`src/rtl/load_store_unit.sv`:
```
`default_nettype none
// ============================================================================
//  Module   : load_store_unit
//  Purpose  : Byte/halfword/word load-store engine in front of a word-wide
//             data memory with combinational read and falling-edge write.
//             Sub-word stores are done as read-modify-write (ACCESS reads
//             the old word, MERGE writes it back with one lane replaced).
//  Revision : 1.0  initial release
// ----------------------------------------------------------------------------
//  Ports
//    clock            in   1   single clock, rising-edge state updates
//    reset            in   1   synchronous active-high reset
//    req_valid        in   1   request present
//    req_ready        out  1   request accepted when high with req_valid
//    req_write        in   1   1 = store, 0 = load
//    req_size         in   2   00 byte, 01 halfword, 10 word, 11 illegal
//    req_unsigned     in   1   zero-extend (1) / sign-extend (0) sub-word loads
//    req_address      in   32  byte address
//    req_store_data   in   32  store data (low byte/halfword for sub-word)
//    resp_valid       out  1   one-cycle completion pulse
//    resp_error       out  1   request was erroneous (valid with resp_valid)
//    resp_load_data   out  32  extended load data, 0 for stores/errors
//    mem_address      out  30  word address to the data memory
//    mem_write_enable out  1   memory write strobe (memory writes on negedge)
//    mem_write_input  out  32  memory write data
//    mem_read_result  in   32  combinational memory read data
// ============================================================================
module load_store_unit #(
  parameter int MEM_DEPTH = 2048
) (
  input  logic        clock,
  input  logic        reset,
  input  logic        req_valid,
  output logic        req_ready,
  input  logic        req_write,
  input  logic [1:0]  req_size,
  input  logic        req_unsigned,
  input  logic [31:0] req_address,
  input  logic [31:0] req_store_data,
  output logic        resp_valid,
  output logic        resp_error,
  output logic [31:0] resp_load_data,
  output logic [29:0] mem_address,
  output logic        mem_write_enable,
  output logic [31:0] mem_write_input,
  input  logic [31:0] mem_read_result
);

  localparam logic [31:0] c_DEPTH = 32'(MEM_DEPTH);

  localparam logic [1:0] c_SIZE_BYTE = 2'b00;
  localparam logic [1:0] c_SIZE_HALF = 2'b01;
  localparam logic [1:0] c_SIZE_WORD = 2'b10;

  typedef enum logic [1:0] {
    IDLE   = 2'd0,
    ACCESS = 2'd1,
    MERGE  = 2'd2,
    RESP   = 2'd3
  } state_t;

  state_t r_state;
  state_t w_next_state;

  // Latched request
  logic        r_write;
  logic [1:0]  r_size;
  logic        r_unsigned;
  logic [31:0] r_addr;
  logic [31:0] r_wdata;
  logic        r_err;

  // Old memory word for read-modify-write, and the response data register
  logic [31:0] r_old;
  logic [31:0] r_load_data;

  logic        w_accept;
  logic        w_req_err;
  logic [7:0]  w_byte;
  logic [15:0] w_half;
  logic [31:0] w_load_ext;
  logic [31:0] w_merged;

  // --------------------------------------------------------------------------
  // Request classification (on the live request, before latching)
  // --------------------------------------------------------------------------
  always_comb begin
    w_req_err = 1'b0;
    case (req_size)
      c_SIZE_HALF: w_req_err = req_address[0];
      c_SIZE_WORD: w_req_err = (req_address[1:0] != 2'b00);
      c_SIZE_BYTE: w_req_err = 1'b0;
      default:     w_req_err = 1'b1;
    endcase
    if ({2'b00, req_address[31:2]} >= c_DEPTH) begin
      w_req_err = 1'b1;
    end
  end

  // req_ready is forced low during reset so no request can slip in while
  // the block is being cleared.
  assign req_ready = (r_state == IDLE) && !reset;
  assign w_accept  = req_valid && req_ready;

  // --------------------------------------------------------------------------
  // Little-endian lane select and extension of the read word
  // --------------------------------------------------------------------------
  always_comb begin
    w_byte     = mem_read_result[{r_addr[1:0], 3'b000} +: 8];
    w_half     = mem_read_result[{r_addr[1], 4'b0000} +: 16];
    w_load_ext = mem_read_result;
    case (r_size)
      c_SIZE_BYTE: w_load_ext = r_unsigned ? {24'h000000, w_byte}
                                           : {{24{w_byte[7]}}, w_byte};
      c_SIZE_HALF: w_load_ext = r_unsigned ? {16'h0000, w_half}
                                           : {{16{w_half[15]}}, w_half};
      default:     w_load_ext = mem_read_result;
    endcase
  end

  // Old word with only the addressed lane replaced by the store data
  always_comb begin
    w_merged = r_old;
    if (r_size == c_SIZE_BYTE) begin
      w_merged[{r_addr[1:0], 3'b000} +: 8] = r_wdata[7:0];
    end else begin
      w_merged[{r_addr[1], 4'b0000} +: 16] = r_wdata[15:0];
    end
  end

  // --------------------------------------------------------------------------
  // FSM: state register
  // --------------------------------------------------------------------------
  always_ff @(posedge clock) begin
    if (reset) begin
      r_state <= IDLE;
    end else begin
      r_state <= w_next_state;
    end
  end

  // --------------------------------------------------------------------------
  // FSM: next state and memory-side outputs
  // --------------------------------------------------------------------------
  always_comb begin
    w_next_state     = r_state;
    mem_write_enable = 1'b0;
    mem_write_input  = 32'h0000_0000;
    case (r_state)
      IDLE: begin
        if (w_accept) begin
          w_next_state = w_req_err ? RESP : ACCESS;
        end
      end
      ACCESS: begin
        // Errors never reach ACCESS, so only legal operations land here.
        if (r_write && (r_size == c_SIZE_WORD)) begin
          mem_write_enable = 1'b1;
          mem_write_input  = r_wdata;
          w_next_state     = RESP;
        end else if (r_write) begin
          w_next_state = MERGE;
        end else begin
          w_next_state = RESP;
        end
      end
      MERGE: begin
        mem_write_enable = 1'b1;
        mem_write_input  = w_merged;
        w_next_state     = RESP;
      end
      RESP: begin
        w_next_state = IDLE;
      end
      default: begin
        w_next_state = IDLE;
      end
    endcase
    // A reset arriving mid-operation must abort without touching memory.
    if (reset) begin
      mem_write_enable = 1'b0;
    end
  end

  // --------------------------------------------------------------------------
  // Request latch and datapath registers
  // --------------------------------------------------------------------------
  always_ff @(posedge clock) begin
    if (reset) begin
      r_write     <= 1'b0;
      r_size      <= 2'b00;
      r_unsigned  <= 1'b0;
      r_addr      <= 32'h0000_0000;
      r_wdata     <= 32'h0000_0000;
      r_err       <= 1'b0;
      r_old       <= 32'h0000_0000;
      r_load_data <= 32'h0000_0000;
    end else begin
      case (r_state)
        IDLE: begin
          if (w_accept) begin
            r_write     <= req_write;
            r_size      <= req_size;
            r_unsigned  <= req_unsigned;
            r_addr      <= req_address;
            r_wdata     <= req_store_data;
            r_err       <= w_req_err;
            r_old       <= 32'h0000_0000;
            // Stores and errors report zero load data.
            r_load_data <= 32'h0000_0000;
          end
        end
        ACCESS: begin
          if (!r_write) begin
            r_load_data <= w_load_ext;
          end else if (r_size != c_SIZE_WORD) begin
            r_old <= mem_read_result;
          end
        end
        default: begin
        end
      endcase
    end
  end

  // --------------------------------------------------------------------------
  // Outputs
  // --------------------------------------------------------------------------
  assign mem_address    = r_addr[31:2];
  assign resp_valid     = (r_state == RESP);
  assign resp_error     = r_err;
  assign resp_load_data = r_load_data;

endmodule
`default_nettype wire

```
`config.mk`:
```
export PLATFORM = asap7
export DESIGN_NAME = load_store_unit
export DESIGN_NICKNAME = d
export VERILOG_FILES = /design/src/rtl/load_store_unit.sv
export SDC_FILE = /design/constraint.sdc
export NUM_CORES = 1
export LEC_CHECK = 0
export ABC_AREA = 1
export BUFFER_PORTS_ARGS = -buffer_cell BUFx2_ASAP7_75t_R
export CELL_PAD_IN_SITES_DETAIL_PLACEMENT = 0
export CELL_PAD_IN_SITES_GLOBAL_PLACEMENT = 1
export CORE_ASPECT_RATIO = 2
export CORE_MARGIN = 2.5
export CORE_UTILIZATION = 47
export CORNER = WC
export CTS_CLUSTER_DIAMETER = 50
export DETAILED_ROUTE_END_ITERATION = 7
export HOLD_SLACK_MARGIN = 15.0
export PLACE_DENSITY_LB_ADDON = 0.12
export REMOVE_ABC_BUFFERS = 1
export SLEW_MARGIN = 20
export SYNTH_ARGS = -nofsm -noshare
export SYNTH_HDL_FRONTEND = slang
export SYNTH_SLANG_ARGS = --single-unit
```
`constraint.sdc`:
```
# times in ps, capacitances in fF
create_clock -name clock -period 1018 [get_ports clock]
set_input_delay 50.9 -clock clock [delete_from_list [all_inputs] [get_ports clock]]
set_output_delay 50.9 -clock clock [all_outputs]
set_load 10 [all_outputs]
```
==> results of run 1 <==
## cell usage after synthesis
| cell type | instances |
|---|---|
| BUFx4f | 7 |
| NAND2x2 | 9 |
| BUFx12f | 1 |
| NOR2x1 | 48 |
| OAI21x1 | 120 |
| OR3x1 | 8 |
| NAND2x1 | 84 |
| NAND3x1 | 34 |
| AND3x1 | 113 |
| NOR3x1 | 1 |
| AOI21x1 | 91 |
| AND2x2 | 32 |
| INVx5 | 1 |
| DFFHQNx1 | 135 |
| INVx4 | 2 |
| AND3x4 | 2 |
| BUFx3 | 8 |
| INVx1 | 123 |
| BUFx6f | 11 |
| AO21x1 | 95 |
| BUFx2 | 103 |
| AO22x1 | 5 |
| OA21x2 | 53 |
| OA211x2 | 21 |
| NOR2x2 | 4 |
| INVx2 | 9 |
## area by class of cell
class,instances,area [um^2]
Clock buffer,28,7.36
Fill cell,1549,110
Inverter,135,6.25
Multi-Input combinational cell,720,74.3
Tap cell,172,5.02
Clock inverter,3,0.248
Timing Repair Buffer,396,29.2
Sequential cell,135,39.4
## metrics by stage
step	hold slack [ps]	util	TNS [ps]	power (uW)	setup slack [ps]
3_3_place_gp	89.2	0.516	0	329	337
4_1_cts	17.2	0.593	0	515	204
5_1_grt	17.8	0.594	0	528	172
3_5_place_dp	89.6	0.516	0	330	330
2_1_floorplan	42.2	-	-534	296	-77.6
6_report	20.9	0.594	0	512	205
## power by group through the flow
stage / Sequential (uW) / Combinational, uW / Clock, uW
2_1_floorplan: 158 / 138 / 0
3_3_place_gp: 158 / 171 / 0
3_5_place_dp: 158 / 171 / 0
4_1_cts: 155 / 181 / 179
5_1_grt: 154 / 191 / 183
6_report: 153 / 182 / 176
## layout by cell type (no fill, tap or decap), types with 16 or more instances in the layout
cell / Yosys / layout
AND2x2: 32 / 32
AND3x1: 113 / 113
AO21x1: 95 / 94
AOI21x1: 91 / 91
BUFx16f: 0 / 16
BUFx2: 103 / 394
DFFHQNx1: 135 / 133
INVx1: 123 / 122
NAND2x1: 84 / 84
NAND3x1: 34 / 34
NOR2x1: 48 / 48
OA211x2: 21 / 21
OA21x2: 53 / 53
OAI21x1: 120 / 120
## registers in the layout, summed over array words and instances, names as in the netlist
signal          cells
r_addr             32
r_old              32
r_size              2
r_state             2
r_unsigned          1
r_wdata            32
r_write             1
resp_error          1
resp_load_data     32
## worst max-delay path by stage
| stage | from | endpoint | slack [ps] |
|---|---|---|---|
| 3_3_place_gp | r_state[0] | mem_write_input[23] | 337 |
| 2_1_floorplan | r_addr[1] | mem_write_input[18] | -78 |
| 5_1_grt | r_state[0] | mem_write_input[24] | 172 |
| 3_5_place_dp | r_state[0] | mem_write_input[24] | 330 |
| 6_report | r_state[0] | mem_write_input[24] | 205 |
| 4_1_cts | r_state[0] | mem_write_input[24] | 204 |
## what timing repair did
item / in CTS / in global routing
setup buffers: 0 / 0
endpoints found under the hold margin: 123 / 0
hold buffers: 183 / 0
## cell families (layout without fill, tap and decap cells)
logic type / after synthesis / after routing / synth area share
compound gates: 385 / 385 / 0.317
buf+inv: 265 / 562 / 0.131
flops: 135 / 135 / 0.301
simple gates: 335 / 335 / 0.251
## worst max-delay path, stage by stage (launching register included)
cell	delay, ps
DFFHQNx1	111
INVx2	113
AND3x1	64
BUFx2	84
AND3x4	92
INVx2	66
OAI21x1	29
BUFx2	64
## metal layers
layer / share of wire / routed length, um
M7: 0 / 0
M6: 0 / 0
M5: 0.028 / 99
M4: 0.13 / 455
M3: 0.48 / 1690
M2: 0.36 / 1240
==> impl_metrics.csv, run 1 <==
group,metric,value,unit
grt,grt_pass1_vias,9893,
logic_synthesis,synth.distinct_cells,26,
sta,max_freq,1.23,GHz
drt,firstDrtPassIters,4,
clock_network,cts_made_buffers,17,
power_and_ir_drop,pwr-share-seq,0.300,
power_and_ir_drop,power_frac_clock,0.344,
clock_network,clkLatencyLatePin,114,ps
drt,wire_per_inst,2.19,um
power_and_ir_drop,leakage,2.07,uW
clock_network,cts.sinks,135,
logic_synthesis,synth_warnings,1,
drt,drt_iter0_markers,117,
drt,drc_errors,0,
grt,grt_max_degree,56,
sta,fin_crit_sh,0.798,
worst_hold_path,hold_class,"primary input to register",
grt,grtUsageTotal,0.0876,
drt,ant_nets,0,
critical_path,worstReg2RegStart,"r_state[0]",
critical_path,crit_type,"register to primary output",
layout,stdcell_count,1589,
placement,placed_cell_area,140,um^2
grt,grt-ovfl-total,0,
placement,dp_cells,1373,
critical_path,path_max_fanout,38,
critical_path,worstSetupEndpointType,"primary output",
sta,tightest_slew,237,ps
grt,m3_usage,0.178,
drt,vias,10400,
logic_synthesis,yosysTopAreaCell,"DFFHQNx1",
placement,port_buffers,200,
critical_path,r2r_slack,326,ps
grt,grtUsagem4,0.0555,
logic_synthesis,seq_area_frac_synth,0.301,
power_and_ir_drop,p_int,327,uW
logic_synthesis,postSynthAreaPerCell,0.117,um^2
die,die_h,28.6,um
drt,viasPerCell,6.55,
grt,grt_first_pass_wirelength,5380,um
layout,final_net_count,1508,
critical_path,worst_setup_path_start_kind,"register",
logic_synthesis,syn_area,131,um^2
placement,gp_congestion,0.539,
power_and_ir_drop,pwr_density_cell,3170,nW/um^2
die,die_w,16.8,um
logic_synthesis,ys_ff_latch,135,
grt,m2_usage,0.171,
power_and_ir_drop,swShare,0.357,
grt,top_usage_layer,"M3",
placement,place_hpwl,2630,um
layout,area_growth,23.7,%
clock_network,cts_tree,"done",
logic_synthesis,syn-instance-count,1120,
clock_network,cts_max_path_buffers,2,
die,initial_core_util,0.480,
layout,diodes,0,
power_and_ir_drop,p_switching,183,uW
clock_network,h-tree-depth,4,
sta,setup_viol,0,
die,die-area,480,um^2
die,fp.coreArea,272,um^2
clock_network,ctsRootBufferMaster,"BUFx8",
sta,rsz0062_at_grt,"no",
critical_path,r2r_end,"r_old[30]",
logic_synthesis,synthTopCellsByArea,"DFFHQNx1, OAI21x1, AOI21x1",
worst_hold_path,whs_path_depth,2,
critical_path,critPathArrivalTime,762,ps
die,io_pins,201,
clock_network,cts_resized,0,
worst_hold_path,hold_end,"resp_error",
sta,min_period,813,ps
drt,wirelength,3490,um
sta,hold_viol,0,
layout,drive_gt1_frac,0.398,
layout,design_area,162,um^2
status,status,"finished clean",
sta,drv_slew,0,
power_and_ir_drop,power_frac_comb,0.356,
job,drv_cap,0,
sta,finClkSkew,8.15,ps
die,rows,86,
critical_path,crit_required,967,ps
power_and_ir_drop,peakVddDrop,1.26,mV
clock_network,clkSlewWorstSetupHoldPaths,17,ps
critical_path,r2r_cells,7,
logic_synthesis,synth_top_area_frac,0.301,
worst_hold_path,hold_start,"reset",
sta,max-slew-margin-rel,0.260,
No activity file was read; power rests on OpenSTA's default activity.
==> run 2: changes to the inputs <==
CORE_UTILIZATION = 44   (was 47)
clock period = 800 ps   (was 1018 ps; I/O delays follow)
==> run 2 against run 1 <==
Against the previous run:
- register-to-register slack worse by 120 ps
- sequential cell count stayed put
- largest cell class unchanged
- total power is 26% higher
- non-clock buffer count is 61 higher
- first-iteration DRC count is 25% higher
- clock power is 20% higher
- design area is 2.6% higher
- critical endpoint is now mem_write_input[20]
- core utilization is 2.6 points lower
==> impl_metrics.csv, run 2 (synthesized netlist as in run 1, its figures left out) <==
group,metric,value,unit
status,status,"finished clean",
die,rows,89,
layout,n_fill_cell,1693,
drt,drc_errors,0,
clock_network,ctsRootBufferMaster,"BUFx8",
sta,whs,19.7,ps
layout,area_growth,27.0,%
critical_path,worstReg2RegStart,"r_size[1]",
drt,drt_iter0_markers,146,
grt,grt-ovfl-total,0,
critical_path,critPathArrivalTime,667,ps
layout,mostFrequentLayoutCell,"BUFx2",
clock_network,clkSlewWorstSetupHoldPaths,20,ps
die,die-area,505,um^2
placement,placed_cell_area,141,um^2
placement,port_buffers,200,
grt,grt_max_degree,60,
drt,vias,10600,
die,initial_core_util,0.448,
layout,diodes,0,
grt,grtUsageTotal,0.0865,
drt,wirelength,3620,um
layout,design_area,166,um^2
worst_hold_path,hold_end,"resp_load_data[21]",
die,die_w,17.2,um
layout,final_util,0.568,
sta,min_period,707,ps
sta,fin_crit_sh,0.883,
clock_network,h-tree-depth,4,
drt,viasPerCell,6.37,
sta,setup_viol,0,
power_and_ir_drop,leakage,2.16,uW
critical_path,r2r_end,"r_old[18]",
clock_network,cts_max_path_buffers,2,
drt,firstDrtPassIters,4,
die,fp.coreArea,292,um^2
critical_path,crit_required,760,ps
layout,layout_common_cells,"BUFx2, DFFHQNx1, INVx1, OAI21x1, AND3x1",
clock_network,cts_resized,0,
sta,drv_slew,0,
sta,finClkSkew,9.97,ps
critical_path,worst_setup_path_start_kind,"register",
layout,stdcell_count,1657,
placement,dp_cells,1386,
clock_network,cts.sinks,135,
sta,rsz0062_at_grt,"no",
critical_path,r2r_cells,7,
power_and_ir_drop,pwr_density_cell,3890,nW/um^2
grt,grt_first_pass_wirelength,5600,um
clock_network,cts_made_buffers,17,
critical_path,worstSetupEndpointType,"primary output",
clock_network,clkLatencyLatePin,115,ps
clock_network,cts_setup_buffers,0,
critical_path,path_max_fanout,33,
critical_path,r2r_slack,207,ps
die,io_pins,201,
power_and_ir_drop,peakVddDrop,1.43,mV
sta,max_freq,1.42,GHz
worst_hold_path,whs_path_depth,5,
job,drv_cap,0,
worst_hold_path,hold_start,"mem_read_result[21]",
worst_hold_path,hold_class,"primary input to register",
sta,tightest_slew,246,ps
clock_network,cts_tree,"done",
grt,grt_pass1_vias,10300,
layout,final_net_count,1569,
clock_network,cts_hold_buffers,239,
placement,gp_congestion,0.554,
sta,hold_viol,0,
critical_path,crit_type,"register to primary output",
layout,drive_gt1_frac,0.423,
drt,ant_nets,0,
die,die_h,29.4,um
sta,max-slew-margin-rel,0.230,
placement,place_hpwl,2710,um
drt,wire_per_inst,2.19,um
run 2: cell count changes in the layout (fill, tap and decap cells not counted), sizes merged:
cell / before / now
BUF: 424 / 481
INV: 138 / 143
run 2: worst max-delay path: stages, from the launching register on:
cell and delay (ps):
DFFHQNx2 141, BUFx2 93, NOR2x1 27, BUFx3 97, OAI21x1 41, AO21x1 45, OAI21x1 13, BUFx2 63
run 2: worst max path at each step:
| stage | from | end | slack, ps | depth (start not counted) |
|---|---|---|---|---|
| floorplan | r_addr[1] | mem_write_input[18] | -285 | 5 |
| global placement | r_size[1] | r_old[2] | 222 | 7 |
| detailed placement | r_size[1] | r_old[4] | 213 | 7 |
| CTS | r_state[1] | mem_write_input[22] | 94 | 7 |
| global route | r_state[1] | mem_write_input[20] | 65 | 7 |
| finish | r_state[1] | mem_write_input[20] | 93 | 7 |
run 2: power breakdown:
group	internal, uW	leakage, uW	total (uW)	switching (uW)
clock	135	0.148	211	75.9
combinational	83.7	1.66	240	155
sequential	185	0.360	195	10.0
run 2: layer usage:
layer,wire (um),up-vias,global-route usage
M1,-,4367,-
M2,1330,5656,0.169
M3,1780,461,0.180
M4,400,74,0.0488
M5,106,2,0.0227
M6,0,0,0
M7,0,-,0
run 2: layout make-up:
cell class	count	area [um^2]	area share
Inverter	135	6.25	0.0377
Clock buffer	24	6.36	0.0383
Tap cell	178	5.19	0.0313
Sequential cell	135	39.4	0.237
Clock inverter	8	0.729	0.00439
Multi-Input combinational cell	720	74.3	0.448
Timing Repair Buffer	457	33.7	0.203
run 2: per-stage QoR:
| stage | setup slack [ps] | power (uW) | setup TNS [ps] |
|---|---|---|---|
| after global routing | 64.7 | 666 | 0 |
| final | 93.4 | 646 | 0 |
| after global placement | 222 | 420 | 0 |
| after detailed placement | 213 | 422 | 0 |
| after CTS | 94.1 | 650 | 0 |
| after floorplan | -285 | 376 | -11372 |
